File: config.mk
export PLATFORM = asap7
export DESIGN_NAME = poly_scheduler
export DESIGN_NICKNAME = d
export VERILOG_FILES = /design/src/rtl/poly_scheduler.sv
export SDC_FILE = /design/constraint.sdc
export NUM_CORES = 1
export LEC_CHECK = 0
export ABC_CLOCK_PERIOD_IN_PS = 2240
export CAP_MARGIN = 30
export CORE_ASPECT_RATIO = 0.7
export CORE_UTILIZATION = 70
export CORNER = TC
export CTS_BUF_LIST = BUFx4_ASAP7_75t_R
export CTS_CLUSTER_SIZE = 24
export DETAILED_ROUTE_END_ITERATION = 7
export DONT_BUFFER_PORTS = 1
export GPL_ROUTABILITY_DRIVEN = 0
export PLACE_DENSITY = 0.89
export SLEW_MARGIN = 10
export SYNTH_ARGS = -nofsm -noshare
export SYNTH_HDL_FRONTEND = slang
export SYNTH_SLANG_ARGS = --single-unit
File: constraint.sdc
# times in ps, capacitances in fF
create_clock -name clk -period 2240 [get_ports clk]
set_clock_uncertainty 5 [all_clocks]
set_input_delay 112 -clock clk [delete_from_list [all_inputs] [get_ports clk]]
set_output_delay 112 -clock clk [all_outputs]
set_load 5 [all_outputs]
File: src/rtl/poly_scheduler.sv
// poly_scheduler: decodes a byte-wide command stream into double-buffered
//   polygon slot state (shadow) and commits it to the rasterizer-facing
//   outputs only on frame_start.
// Latency: shadow updates land the cycle after the last byte of a command is
//   accepted; outputs change only on the cycle after a frame_start pulse.
// Backpressure: cmd_ready is high in IDLE and PAYLOAD and low for the single
//   STORE cycle that follows the seventh payload byte of WRITE_POLY.
//
// Ports:
//   clk, rst              - clock, asynchronous active-high reset
//   cmd_valid/cmd_data    - command byte stream, accepted when cmd_ready high
//   cmd_ready             - byte acceptance
//   frame_start           - one-cycle pulse, commits shadow to outputs
//   v{0,1,2}_x / _y       - packed {slot1, slot0} vertex coordinates
//   poly_color            - packed {slot1, slot0} rrggbb colors
//   cmp_en                - per-slot rasterization enable
//   background_color      - active background color
//   busy                  - high while a WRITE_POLY packet is in flight
//
// Optional feature: define POLY_SCHED_TIMEOUT_EN to abort a stalled packet
// after TIMEOUT_CYCLES consecutive cycles without an accepted payload byte.

module poly_scheduler #(
  parameter int unsigned TIMEOUT_CYCLES = 255
) (
  input  logic        clk,
  input  logic        rst,
  input  logic        cmd_valid,
  input  logic [7:0]  cmd_data,
  output logic        cmd_ready,
  input  logic        frame_start,
  output logic [13:0] v0_x,
  output logic [13:0] v1_x,
  output logic [13:0] v2_x,
  output logic [11:0] v0_y,
  output logic [11:0] v1_y,
  output logic [11:0] v2_y,
  output logic [11:0] poly_color,
  output logic [1:0]  cmp_en,
  output logic [5:0]  background_color,
  output logic        busy
);

  typedef enum logic [1:0] {
    ST_IDLE    = 2'd0,
    ST_PAYLOAD = 2'd1,
    ST_STORE   = 2'd2
  } state_t;

  localparam logic [1:0] OP_WRITE_POLY = 2'b01;
  localparam logic [1:0] OP_SET_BG     = 2'b10;
  localparam logic [1:0] OP_DISABLE    = 2'b11;

  // FSM state and registered handshake/status outputs
  state_t     state_q;
  logic [2:0] cnt_q;
  logic       slot_q;
  logic       rdy_q;
  logic       busy_q;

  // Single-byte commands are applied to the shadow one cycle after acceptance
  logic       bg_pend_q;
  logic [5:0] bg_val_q;
  logic       dis_pend_q;
  logic       dis_slot_q;

  // Staging register for the WRITE_POLY payload
  logic [6:0] stg_v0x_q, stg_v1x_q, stg_v2x_q;
  logic [5:0] stg_v0y_q, stg_v1y_q, stg_v2y_q;
  logic [5:0] stg_col_q;

  // Shadow slot state, indexed by slot number
  logic [6:0] sh_v0x_q [2];
  logic [6:0] sh_v1x_q [2];
  logic [6:0] sh_v2x_q [2];
  logic [5:0] sh_v0y_q [2];
  logic [5:0] sh_v1y_q [2];
  logic [5:0] sh_v2y_q [2];
  logic [5:0] sh_col_q [2];
  logic [1:0] sh_en_q;
  logic [5:0] sh_bg_q;

  // Active (committed) state driving the outputs
  logic [13:0] act_v0x_q, act_v1x_q, act_v2x_q;
  logic [11:0] act_v0y_q, act_v1y_q, act_v2y_q;
  logic [11:0] act_col_q;
  logic [1:0]  act_en_q;
  logic [5:0]  act_bg_q;

  logic accept;
  logic to_abort;

  assign accept = cmd_valid & rdy_q;

`ifdef POLY_SCHED_TIMEOUT_EN
  // Counter only needs to reach TIMEOUT_CYCLES-1: the abort fires on the
  // idle cycle that would make it TIMEOUT_CYCLES.
  localparam int unsigned TO_W = (TIMEOUT_CYCLES > 2) ? $clog2(TIMEOUT_CYCLES) : 1;

  logic [TO_W-1:0] to_cnt_q;
  logic [TO_W-1:0] to_cnt_d;

  assign to_abort = (state_q == ST_PAYLOAD) && !accept &&
                    (to_cnt_q == TO_W'(TIMEOUT_CYCLES - 1));

  always_comb begin
    to_cnt_d = to_cnt_q;
    if ((state_q != ST_PAYLOAD) || accept || to_abort) begin
      to_cnt_d = '0;
    end else begin
      to_cnt_d = to_cnt_q + 1'b1;
    end
  end

  always_ff @(posedge clk or posedge rst) begin
    if (rst) begin
      to_cnt_q <= '0;
    end else begin
      to_cnt_q <= to_cnt_d;
    end
  end
`else
  // No timeout: PAYLOAD waits indefinitely for the remaining bytes.
  logic unused_timeout_param;
  assign to_abort             = 1'b0;
  assign unused_timeout_param = (TIMEOUT_CYCLES == 0);
`endif

  // Command FSM: header decode, payload collection into staging, STORE cycle.
  always_ff @(posedge clk or posedge rst) begin
    if (rst) begin
      state_q    <= ST_IDLE;
      cnt_q      <= 3'd0;
      slot_q     <= 1'b0;
      rdy_q      <= 1'b1;
      busy_q     <= 1'b0;
      bg_pend_q  <= 1'b0;
      bg_val_q   <= 6'd0;
      dis_pend_q <= 1'b0;
      dis_slot_q <= 1'b0;
      stg_v0x_q  <= 7'd0;
      stg_v1x_q  <= 7'd0;
      stg_v2x_q  <= 7'd0;
      stg_v0y_q  <= 6'd0;
      stg_v1y_q  <= 6'd0;
      stg_v2y_q  <= 6'd0;
      stg_col_q  <= 6'd0;
    end else begin
      bg_pend_q  <= 1'b0;
      dis_pend_q <= 1'b0;
      case (state_q)
        ST_IDLE: begin
          if (accept) begin
            case (cmd_data[7:6])
              OP_WRITE_POLY: begin
                state_q <= ST_PAYLOAD;
                cnt_q   <= 3'd0;
                slot_q  <= cmd_data[0];
                busy_q  <= 1'b1;
              end
              OP_SET_BG: begin
                bg_pend_q <= 1'b1;
                bg_val_q  <= cmd_data[5:0];
              end
              OP_DISABLE: begin
                dis_pend_q <= 1'b1;
                dis_slot_q <= cmd_data[0];
              end
              default: ; // NOP
            endcase
          end
        end
        ST_PAYLOAD: begin
          if (accept) begin
            case (cnt_q)
              3'd0:    stg_v0x_q <= cmd_data[6:0];
              3'd1:    stg_v0y_q <= cmd_data[5:0];
              3'd2:    stg_v1x_q <= cmd_data[6:0];
              3'd3:    stg_v1y_q <= cmd_data[5:0];
              3'd4:    stg_v2x_q <= cmd_data[6:0];
              3'd5:    stg_v2y_q <= cmd_data[5:0];
              default: stg_col_q <= cmd_data[5:0];
            endcase
            if (cnt_q == 3'd6) begin
              state_q <= ST_STORE;
              cnt_q   <= 3'd0;
              rdy_q   <= 1'b0;
            end else begin
              cnt_q <= cnt_q + 3'd1;
            end
          end else if (to_abort) begin
            // Stalled packet: drop the partial payload, shadow untouched.
            state_q   <= ST_IDLE;
            cnt_q     <= 3'd0;
            busy_q    <= 1'b0;
            stg_v0x_q <= 7'd0;
            stg_v1x_q <= 7'd0;
            stg_v2x_q <= 7'd0;
            stg_v0y_q <= 6'd0;
            stg_v1y_q <= 6'd0;
            stg_v2y_q <= 6'd0;
            stg_col_q <= 6'd0;
          end
        end
        ST_STORE: begin
          state_q <= ST_IDLE;
          rdy_q   <= 1'b1;
          busy_q  <= 1'b0;
        end
        default: begin
          state_q <= ST_IDLE;
          cnt_q   <= 3'd0;
          rdy_q   <= 1'b1;
          busy_q  <= 1'b0;
        end
      endcase
    end
  end

  // Shadow state. STORE and DISABLE can never fall in the same cycle since
  // DISABLE is only decoded in IDLE and its update lands one cycle later.
  always_ff @(posedge clk or posedge rst) begin
    if (rst) begin
      for (int s = 0; s < 2; s++) begin
        sh_v0x_q[s] <= 7'd0;
        sh_v1x_q[s] <= 7'd0;
        sh_v2x_q[s] <= 7'd0;
        sh_v0y_q[s] <= 6'd0;
        sh_v1y_q[s] <= 6'd0;
        sh_v2y_q[s] <= 6'd0;
        sh_col_q[s] <= 6'd0;
      end
      sh_en_q <= 2'b00;
      sh_bg_q <= 6'd0;
    end else begin
      if (state_q == ST_STORE) begin
        sh_v0x_q[slot_q] <= stg_v0x_q;
        sh_v1x_q[slot_q] <= stg_v1x_q;
        sh_v2x_q[slot_q] <= stg_v2x_q;
        sh_v0y_q[slot_q] <= stg_v0y_q;
        sh_v1y_q[slot_q] <= stg_v1y_q;
        sh_v2y_q[slot_q] <= stg_v2y_q;
        sh_col_q[slot_q] <= stg_col_q;
        sh_en_q[slot_q]  <= 1'b1;
      end
      if (bg_pend_q) begin
        sh_bg_q <= bg_val_q;
      end
      if (dis_pend_q) begin
        sh_en_q[dis_slot_q] <= 1'b0;
      end
    end
  end

  // Commit on frame_start. Reading the shadow registers here gives their
  // pre-update value when a shadow write lands on the same edge, so a
  // coincident update is deferred to the next frame.
  always_ff @(posedge clk or posedge rst) begin
    if (rst) begin
      act_v0x_q <= 14'd0;
      act_v1x_q <= 14'd0;
      act_v2x_q <= 14'd0;
      act_v0y_q <= 12'd0;
      act_v1y_q <= 12'd0;
      act_v2y_q <= 12'd0;
      act_col_q <= 12'd0;
      act_en_q  <= 2'b00;
      act_bg_q  <= 6'd0;
    end else if (frame_start) begin
      act_v0x_q <= {sh_v0x_q[1], sh_v0x_q[0]};
      act_v1x_q <= {sh_v1x_q[1], sh_v1x_q[0]};
      act_v2x_q <= {sh_v2x_q[1], sh_v2x_q[0]};
      act_v0y_q <= {sh_v0y_q[1], sh_v0y_q[0]};
      act_v1y_q <= {sh_v1y_q[1], sh_v1y_q[0]};
      act_v2y_q <= {sh_v2y_q[1], sh_v2y_q[0]};
      act_col_q <= {sh_col_q[1], sh_col_q[0]};
      act_en_q  <= sh_en_q;
      act_bg_q  <= sh_bg_q;
    end
  end

  assign cmd_ready        = rdy_q;
  assign busy             = busy_q;
  assign v0_x             = act_v0x_q;
  assign v1_x             = act_v1x_q;
  assign v2_x             = act_v2x_q;
  assign v0_y             = act_v0y_q;
  assign v1_y             = act_v1y_q;
  assign v2_y             = act_v2y_q;
  assign poly_color       = act_col_q;
  assign cmp_en           = act_en_q;
  assign background_color = act_bg_q;

endmodule
Yosys cells after proc, flatten, opt, wreduce, memory -nomap -nowiden
Index checks and enable logic that the tools add are counted.
{"block": "totals", "ff_bits": 258, "in_bits": 12, "output_inout_bits": 100, "word_cells": 145}
{"block": "classes", "n_addsub": 1, "order_cmp": 6, "eq_ne": 15, "n_mux": 53, "bitwise_logic": 9, "n_reduce_logical": 20}
{"cell": "6-bit two-way mux", "count": 9}
{"cell": "7-bit two-way mux", "count": 7}
{"cell": "12-bit bitwise mux", "count": 4}
{"cell": "14-bit bitwise mux", "count": 3}
{"cell": "3-bit AND reduction", "count": 12}
{"cell": "1-bit two-way mux", "count": 12}
{"cell": "2-bit two-way mux", "count": 6}
{"cell": "3-bit two-way mux", "count": 4}
{"cell": "3-bit == test (second input constant)", "count": 3}
{"cell": "3-bit case mux with 3 select lines", "count": 1}
{"cell": "4-bit AND reduction", "count": 2}
{"cell": "7-bit demux with 1-bit select", "count": 1}
{"cell": "6-bit demux with 1-bit select", "count": 1}
{"cell": "2-bit == test (second input constant)", "count": 3}
{"cell": "3-bit by 2-bit == test with 1-bit output (second input constant)", "count": 2}
{"cell": "2-bit != test (second input constant)", "count": 3}
{"cell": "6-bit OR reduction", "count": 1}
{"cell": "2-bit by 1-bit == test with 1-bit output (second input constant)", "count": 2}
{"cell": "1-bit by 2-bit < comparator with 1-bit output (second input constant)", "count": 2}
{"cell": "1-bit NOT", "count": 4}
{"cell": "1-bit case mux with 2 select lines", "count": 2}
{"cell": "2-bit case mux with 2 select lines", "count": 1}
{"cell": "3-bit by 1-bit adder with 3-bit output (second input constant)", "count": 1}
{"cell": "3-bit by 1-bit == test with 1-bit output (second input constant)", "count": 1}
{"cell": "other kinds (13)", "count": 17}

Depth between registers and ports, before layout
Gate-level depths: netlist of the first run.
{"block": "logic_depth", "word_depth": 8, "depth_mapped": 6, "ltp_nobuf": 4}

Worst setup path before layout of the first run
OpenSTA, ideal clock, no wires.
{"block": "synth_timing", "kind": "input port to flip-flop", "start": "input cmd_valid", "end": "register stg_v2x_q[0]", "t_arrival_ps": 257.1, "required_time_ps": 2208.2, "slack_ps": 1951.2, "path_stages": 5, "path_buffers": 1, "cell_sequence": "INVx1 -> OR5x2 -> BUFx6f -> OA21x2 -> AOI21x1"}
{"block": "synth_between", "elab_chain_len": 2}
{"item": "start, declared", "line_no": "28", "source": "input logic cmd_valid,"}
{"item": "1-bit AND", "line_no": "93", "source": "assign accept = cmd_valid & rdy_q;"}
{"item": "3-bit AND reduction (no source line)"}
{"item": "end signal, assigned", "line_no": "180", "source": "3'd4: stg_v2x_q <= cmd_data[6:0];"}
{"item": "end, declared", "line_no": "68", "source": "logic [6:0] stg_v0x_q, stg_v1x_q, stg_v2x_q;"}
No other way between the ends.
A chain may end at the register's enable or synchronous reset.

Worst setup path after layout of the first run
{"block": "layout_timing", "start": "register state_q[0]", "end": "register stg_v1x_q[1]"}
{"block": "layout_between", "elab_chain_len": 2}
{"item": "start, declared", "line_no": "55", "source": "state_t state_q;"}
{"item": "start signal, assigned", "line_no": "132", "source": "state_q <= ST_IDLE;"}
{"item": "start signal, assigned", "line_no": "156", "source": "state_q <= ST_PAYLOAD;"}
{"item": "start signal, assigned", "line_no": "185", "source": "state_q <= ST_STORE;"}
{"item": "2-bit by 1-bit == test with 1-bit output", "line_no": "151", "source": "case (state_q)"}
{"item": "3-bit AND reduction (no source line)"}
{"item": "end signal, assigned", "line_no": "178", "source": "3'd2: stg_v1x_q <= cmd_data[6:0];"}
{"item": "end, declared", "line_no": "68"}
No other way between the ends.

==> out/qor.txt, run 1 <==
status: completed
CTS tree: built
drt initial violations: 330
synthesized flop and latch total: 258
GRT overflow: 0
PortBufs: 0
H-tree depth: 2
Max VDD drop: 0.3892 mV
r2r worst-path depth: 4
final hold violations: 0
DRC viols: 0
P&R area growth vs syn: 10.73%
max cap viols: 0
GRT M2 Usage: 28.96%
Min Hold Slack: 15.62 ps
Slew Viols, Final: 0
fraction of layout cells with a size suffix above 1: 26.21%
Max Fclk: 2.807 GHz
CTS max path bufs: 3
RSZ-0062 raised after global routing: no
Final period util: 15.90%
global-route wire length before repair: 4.444 mm
fin nets: 1272
Max FO, Critical Path: 31
post-synthesis cell type count: 29
Crit. End Element: flip-flop
diode count: 0
cell area after placement: 171.9 sq um
post-DR wirelength/cell: 2.004 microns
M4 Use GR: 4.195%
CTS resizes: 0
Final min period: 356.2 ps
fin util: 79.61%
largest net degree at the start of global routing: 197
Rel. slew slack: 16.82%
total CTS buffers: 42
synth warn: 1
Lkg Pwr: 116.4 nW
clock sink count: 258
r2r startpoint: state_q[0]
Sum Neg Setup Slack: 0 ps
worst endpoint data arrival time: 424 ps
core area: 224.7 sq um
Min-Delay Path Depth: 1
Initial Utilization: 71.89%
io pins: 112
clock-pin slew on the worst setup and hold paths: 19 ps
Die Y: 14.71 microns
Hold Crit Start: cmd_data[6]
design area: 178.9 sq um
power density cells: 1201 nW/um^2
Pre-antenna DRT Iters: 4
CP Data Required Time: 2308 ps
worst min-delay path endpoint: dis_pend_q
Die Area: 296.5 sq um
most frequent cells in the layout: DFFASRHQNx1 (258), TIEHIx1 (258), OA21x2 (212)
crit path from: state_q[0]
DP HPWL: 1.833 mm
# hold bufs at CTS: 0
Mapped Area: 161.5 sq um
DR vias/cell: 7.079
Post-CTS Setup Inserts: 0
Hold Crit Class: primary input to flip-flop
root buffer cell: BUFx4
Overall Global Routing Usage: 11.46%
vias in the first global route: 8770
Rows: 46
total routed wirelength: 2.762 mm
M3 Use GR: 21.21%
post-route ant nets: 0
Mapped Cells: 1004
critical setup path kind: flip-flop to flip-flop
Least-Margin Pin Slew: 266.2 ps
Via Count: 9755
gr busiest metal: M2
R2R setup slack: 1884 ps
Syn Area/Cell: 0.1609 sq um
sequential area share after synthesis: 60.55%
die width: 20.16 microns
final setup fails: 0
crit start category: flip-flop
Clk Latency, worst-skew pair: 95 ps
FF-to-FF End: stg_v1x_q[1]
-- critical path, stage by stage (launching register included) --
cell,delay (ps)
DFFASRHQNx1,96
INVx1,48
AND5x2,77
NAND2x1,64
OA21x2,35
-- where the power goes --
part	total, W	leakage, nW	switching (W)	internal [W]
clock network	0.0000984	8.08	0.0000459	0.0000524
registers	0.0000936	40.3	0.00000142	0.0000921
logic	0.0000229	68.0	0.0000170	0.00000587
-- cell type report --
| type | count | area (sq um) |
|---|---|---|
| Sequential cell | 258 | 97.80 |
| Multi-Input combinational cell | 545 | 52.85 |
| Fill cell | 1026 | 45.81 |
| Tie cell | 258 | 11.28 |
| Clock buffer | 66 | 6.736 |
| Inverter | 149 | 6.692 |
| Tap cell | 92 | 2.683 |
| Timing Repair Buffer | 6 | 0.5832 |
| Clock inverter | 4 | 0.2333 |
-- how the worst max path moves through the flow --
| stage | slack [ps] | end |
|---|---|---|
| after global routing | 1869 | stg_v0x_q[4] |
| after global placement | 1890 | cmd_ready |
| final | 1884 | stg_v1x_q[1] |
| after detailed placement | 1888 | cmd_ready |
| after floorplan | 1144 | cmd_ready |
| after CTS | 1896 | stg_v1x_q[3] |
-- synthesized netlist by cell type (all sizes together) --
cell type	count	area share (%)
AND2	36	1.9
AND3	11	0.60
AND4	2	0.13
AND5	2	0.25
AO21	25	1.4
AO221	2	0.18
AOI21	40	2.9
AOI22	2	0.18
BUF	51	2.6
DFFASRHQN	258	61
INV	149	4.1
NAND2	181	9.8
NAND3	2	0.20
NOR2	4	0.22
OA21	212	13
OA211	1	0.072
OAI21	1	0.072
OR2	6	0.38
OR3	14	0.76
OR5	4	0.30
TIEHI	1	0.027
-- state kept, by name, summed over array words and instances, names as in the netlist, 12 cells and up --
register	flops
sh_col_q	12
sh_v2x_q	14
v0_y	12
sh_v1x_q	14
sh_v1y_q	12
sh_v0y_q	12
sh_v2y_q	12
poly_color	12
v0_x	14
v1_x	14
v2_x	14
v1_y	12
sh_v0x_q	14
v2_y	12
-- per-layer routing --
layer	routed length, microns	vias to the layer above
M3	1261	876
M6	1	0
M4	465	123
M7	0	-
M2	927	5324
M5	106	4
M1	-	3428
-- logic make-up (layout without fill, tap and decap cells) --
family	count (synthesis)	count (layout)	synth area share [%]
DFF	258	258	60.55
and+or+nand+nor	262	262	14.58
AOI/OAI and AO/OA	283	283	18.14
buffers and inverters	200	225	6.706
other	1	258	0.02708
-- metrics by stage --
step                setup WS [ps]  total power [W]  instances
global route                 1869        0.0002213       1378
detailed placement           1888        0.0001186       1308
CTS                          1896        0.0002148       1378
finish                       1884        0.0002148       1378
floorplan                    1144        0.0001193       1261
global placement             1890        0.0001183       1308
(Power assumes the default switching activity.)
==> run 2: changes to the inputs <==
- ABC_CLOCK_PERIOD_IN_PS: 2240 -> 330
- CORE_UTILIZATION: 70 -> 65
- PLACE_DENSITY: 0.89 -> 0.84
- clock period: 2240 -> 330 ps (I/O delays scaled with it)
==> run 2 against run 1 <==
Net effect:
- non-clock buffer count up 75
- utilization down 3.1 points
- global-route usage down 0.28 points
- wire length up 5.5%
- cell area up 4.1%
- critical endpoint is now stg_v0x_q[1]
==> out/qor.txt, run 2 (same netlist as run 1, synthesis figures left out) <==
status: completed
Max Fclk: 3.180 GHz (+13%)
Max VDD drop: 3.213 mV (+730%)
power density cells: 8116 nW/um^2 (+580%)
Clk Latency, worst-skew pair: 96 ps (about the same)
r2r startpoint: state_q[1]
global-route wire length before repair: 4.596 mm (+3.4%)
WL M4: 437 microns (-6.0%)
Die Area: 316.6 sq um (+6.8%)
Rel. slew slack: 33.80% (+17 points)
Final min period: 314.5 ps (-41.73 ps)
Sum Neg Setup Slack: 0 ps (unchanged)
DP HPWL: 1.879 mm (+2.5%)
final hold violations: 0 (unchanged)
post-route ant nets: 0 (unchanged)
register area: 97.80 sq um (unchanged)
DR vias/cell: 6.932 (-2.1%)
r2r worst-path depth: 4 (unchanged)
Via Count: 10140 (+3.9%)
GRT overflow: 0 (unchanged)
Hold Crit Class: primary input to flip-flop
fin nets: 1347 (+5.9%)
core area: 243.5 sq um (+8.4%)
drt initial violations: 293 (-11%)
FF-to-FF End: stg_v0x_q[1]
wire length on M2: 986 microns (+6.4%)
Initial Utilization: 66.33% (-5.6 points)
clock-pin slew on the worst setup and hold paths: 18 ps (about the same)
total routed wirelength: 2.915 mm (+5.5%)
Power Total: 0.001512 W (+600%)
DRC viols: 0 (unchanged)
R2R setup slack: 16 ps (-1868 ps)
clock sink count: 258 (unchanged)
PnR worst setup slack: 15.50 ps (-1868 ps)
io pins: 112 (unchanged)
fraction of layout cells with a size suffix above 1: 30.53% (+4.3 points)
vias in the first global route: 9062 (+3.3%)
non-filler cells, final: 1462 (+6.1%)
post-DR wirelength/cell: 1.994 microns (-0.52%)
max cap viols: 0 (unchanged)
diode count: 0 (unchanged)
multi-input logic area: 52.85 sq um (unchanged)
Slew Viols, Final: 0 (unchanged)
final setup fails: 0 (unchanged)
Rows: 48 (+4.3%)
fin util: 76.47% (-3.1 points)
CTS max path bufs: 3 (unchanged)
DP Worst Slack: 38.68 ps (-1850 ps)
Least-Margin Pin Slew: 211.8 ps (-54.36 ps)
Crit. End Element: flip-flop
largest net degree at the start of global routing: 197 (unchanged)
Lkg Pwr: 126.4 nW (+8.6%)
crit path from: state_q[1]
Pre-antenna DRT Iters: 4 (unchanged)
Overall Global Routing Usage: 11.18% (-0.28 points)
Min-Delay Path Depth: 5 (+4)
Final period util: 95.30% (+79 points)
critical setup path kind: flip-flop to flip-flop
fillers: 1173 (+14%)
total CTS buffers: 42 (unchanged)
most frequent cells in the layout: DFFASRHQNx1 (258), TIEHIx1 (258), OA21x2 (212)
die width: 20.84 microns (+3.4%)
M3 routed WL: 1.381 mm (+9.5%)
H-tree depth: 2 (unchanged)
root buffer cell: BUFx4
placed insts: 1320 (+0.92%)
P&R area growth vs syn: 15.30%
Max FO, Critical Path: 25 (-19%)
DR top layer: M5
PortBufs: 0 (unchanged)
crit start category: flip-flop
worst min-delay path endpoint: dis_pend_q
CTS tree: built
CP Data Required Time: 399 ps (-1908 ps)
worst endpoint data arrival time: 384 ps (-40 ps)
Hold Crit Start: cmd_valid
RSZ-0062 raised after global routing: no
Die Y: 15.19 microns (+3.3%)
==> run 2: cell types whose count changed in the layout (fill, tap and decap cells not counted), sizes merged <==
cell and delta:
BUF +76, INV +4
==> run 2: per-stage QoR <==
| step | hold WS [ps] | instance area (sq um) |
|---|---|---|
| 3_3_place_gp | 6.712 | 173.1 |
| 3_5_place_dp | 3.853 | 173.1 |
| 2_1_floorplan | 22.17 | 172.8 |
| 5_1_grt | 0.3112 | 186.2 |
| 6_report | 2.978 | 186.2 |
| 4_1_cts | 0.3637 | 185.1 |
==> run 2: worst max-delay path: stages (launching register included) <==
cell,delay [ps]
DFFASRHQNx1,96
AND5x2,78
NAND2x1,58
OA21x2,34
BUFx2,18
==> run 2: routing by layer <==
| layer | GRT usage [%] | vias up |
|---|---|---|
| M1 | - | 3583 |
| M2 | 27.45 | 5593 |
| M3 | 21.62 | 831 |
| M4 | 3.750 | 128 |
| M5 | 2.661 | 0 |
| M6 | 0 | 0 |
| M7 | 0 | - |
==> run 2: cell type report <==
class / count / area share [%]
Sequential cell: 258 / 52.51
Multi-Input combinational cell: 545 / 28.38
Tie cell: 258 / 6.059
Timing Repair Buffer: 81 / 4.000
Clock buffer: 67 / 3.672
Inverter: 149 / 3.625
Tap cell: 96 / 1.503
Clock inverter: 8 / 0.2505
==> run 2: timing repair <==
item / in CTS / in global routing
endpoints found under the hold margin: 418 / 26
setup buffers: 0 / 0
hold buffers: 61 / 4
setup endpoints to repair: 0 / 0
==> run 2: how the worst max path moves through the flow <==
stage	to	slack, ps	depth (start not counted)
after floorplan	cmd_ready	60	1
after global placement	stg_v2x_q[3]	45	4
after detailed placement	stg_v2x_q[2]	39	4
after CTS	stg_v0x_q[1]	22	4
after global routing	stg_v0x_q[1]	9	4
final	stg_v0x_q[1]	16	4
==> run 2: where the power goes <==
group	internal, W	total (W)	switching (W)
combinational	0.0000532	0.000190	0.000137
sequential	0.000625	0.000634	0.00000955
clock	0.000364	0.000687	0.000323
==> run 3: changes to the inputs <==
- ABC_CLOCK_PERIOD_IN_PS: 330 -> 340
- CTS_CLUSTER_DIAMETER: unset -> 25
- clock period: 330 -> 340 ps (I/O delays scaled with it)
==> run 3 against run 2 <==
Net effect:
- register-to-register slack better by 4 ps
- die area unchanged
- sequential power decreased by 3.9%
- wire length fell by 2.5%
- first-iteration DRC count grew 16%
- clock-buffer cell count shrank 52
- critical path type unchanged
- largest power group is now sequential cells
==> out/qor.txt, run 3 (same netlist as run 1, synthesis figures left out) <==
Rel. slew slack: 24.40% (-9.4 points)
Critical Path Max Stage Delay: 113 ps (+17 ps)
Net Switching: 0.0003944 W (-16%)
Sum Neg Setup Slack: 0 ps (unchanged)
H-tree depth: 1 (-1)
DRC viols: 0 (unchanged)
# hold bufs at CTS: 67 (+9.8%)
Overall Global Routing Usage: 10.68% (-0.50 points)
PnR worst setup slack: 19.93 ps (+4.424 ps)
CP Data Required Time: 414 ps (+15 ps)
crit path from: state_q[1]
clock power share: 29.8% (-16 points)
placed insts: 1318 (-0.15%)
Sequential Power Share: 53.9% (+12 points)
Slew Viols, Final: 0 (unchanged)
Post-CTS Setup Inserts: 0 (unchanged)
most frequent cells in the layout: DFFASRHQNx1 (258), TIEHIx1 (258), OA21x2 (212)
power density cells: 6244 nW/um^2 (-23%)
RSZ-0062 raised after global routing: no
CTS max path bufs: 3 (unchanged)
Lkg Pwr: 120.2 nW (-4.9%)
wire length on M2: 990 microns (+0.41%)
final setup fails: 0 (unchanged)
Power Total: 0.001130 W (-25%)
CP Cell Sequence: INVx8 -> OR5x2 -> NOR2x1 -> OA21x2
CTS tree: built
Final period util: 94.14% (-1.2 points)
Top Family by Delay on Critical Path: simple AND/OR/NAND/NOR gates
design internal power: 0.0007356 W (-29%)
total routed wirelength: 2.841 mm (-2.5%)
Max FO, Critical Path: 15 (-40%)
r2r startpoint: state_q[1]
total CTS buffers: 14 (-67%)
post-route ant nets: 0 (unchanged)
largest net degree at the start of global routing: 197 (unchanged)
critical setup path kind: flip-flop to flip-flop
die width: 20.84 microns (unchanged)
diode count: 0 (unchanged)
GRT overflow: 0 (unchanged)
DP HPWL: 1.839 mm (-2.1%)
status: completed
Crit. End Element: flip-flop
Clk Latency, worst-skew pair: 97 ps (about the same)
Die Area: 316.6 sq um (unchanged)
Final min period: 320.1 ps (+5.576 ps)
global-route wire length before repair: 4.422 mm (-3.8%)
sw frac: 34.90% (+3.8 points)
Initial Utilization: 66.33% (unchanged)
Slowest-stage cell, CP: DFFASRHQNx1
Max Fclk: 3.124 GHz (-1.7%)
fin nets: 1325 (-1.6%)
Die Y: 15.19 microns (unchanged)
PortBufs: 0 (unchanged)
Least-Margin Pin Slew: 241.9 ps (+30.10 ps)
Max VDD drop: 2.569 mV (-20%)
vias in the first global route: 8526 (-5.9%)
cell area after placement: 172.9 sq um (-0.10%)
M3 routed WL: 1.370 mm (-0.80%)
design area: 181.0 sq um (-2.8%)
Logic pwr share: 16.3% (+3.7 points)
core area: 243.5 sq um (unchanged)
crit path buf inv count: 1 (unchanged)
Pre-antenna DRT Iters: 4 (unchanged)
root buffer cell: BUFx4
fraction of layout cells with a size suffix above 1: 27.72% (-2.8 points)
DP Worst Slack: 34.74 ps (-3.943 ps)
Rows: 48 (unchanged)
Via Count: 9839 (-2.9%)
post-DR wirelength/cell: 2.016 microns (+1.1%)
max cap viols: 0 (unchanged)
WL M4: 398 microns (-8.9%)
worst endpoint data arrival time: 394 ps (+10 ps)
drt initial violations: 340 (+16%)
clock-pin slew on the worst setup and hold paths: 41 ps (+23 ps)
final hold violations: 0 (unchanged)
P&R area growth vs syn: 12.04%
crit start category: flip-flop
non-filler cells, final: 1409 (-3.6%)
fillers: 1204 (+2.6%)
io pins: 112 (unchanged)
clock sink count: 258 (unchanged)
DR vias/cell: 6.983 (+0.73%)
Hold Crit Class: primary input to async pin
run 3: worst min-delay path, cell delays in order:
cell and delay (ps):
BUFx2 15, BUFx2 17, BUFx2 23, INVx8 7, BUFx2 23, BUFx8 37
run 3: path summary, 6_finish.rpt:
check	end	slack (ps)	cells past startpoint
max	stg_v2x_q[2]	20	4
min reg2reg	sh_v2x_q[0]	50	1
min in group clk	poly_color[8]	8	5
max reg2reg	stg_v2x_q[2]	20	4
min	v0_y[8]	3	6
max in group asynchronous	cmp_en[1]	172	7
run 3: per-stage QoR:
step | hold WS (ps) | utilization [%]
floorplan | 22.67 | -
global placement | 9.397 | 71.01
finish | 3.359 | 74.31
global route | 4.285 | 74.31
detailed placement | 10.41 | 71.01
CTS | 0.5153 | 73.77
run 3: final cells by class:
type / instances / area [sq um] / share of cell area [%]
Tap cell: 96 / 2.799 / 1.547
Clock inverter: 1 / 0.1021 / 0.05639
Timing Repair Buffer: 87 / 7.859 / 4.342
Tie cell: 258 / 11.28 / 6.235
Inverter: 149 / 6.751 / 3.730
Multi-Input combinational cell: 545 / 52.85 / 29.20
Clock buffer: 15 / 1.531 / 0.8459
Sequential cell: 258 / 97.80 / 54.04
run 3: layer usage:
metal / vias to the layer above / GRT usage (%) / share of wire [%]
M1: 3508 / - / -
M2: 5501 / 27.53 / 35
M3: 745 / 21.05 / 48
M4: 85 / 2.689 / 14
M5: 0 / 1.494 / 2.9
M6: 0 / 0 / 0
M7: - / 0 / 0
run 3: power by group through the flow:
stage	sequential (W)	combinational, W	clock (W)
floorplan	0.000631	0.000152	0
global placement	0.000631	0.000149	0
detailed placement	0.000631	0.000151	0
CTS	0.000610	0.000181	0.000337
global route	0.000610	0.000194	0.000362
finish	0.000609	0.000184	0.000336
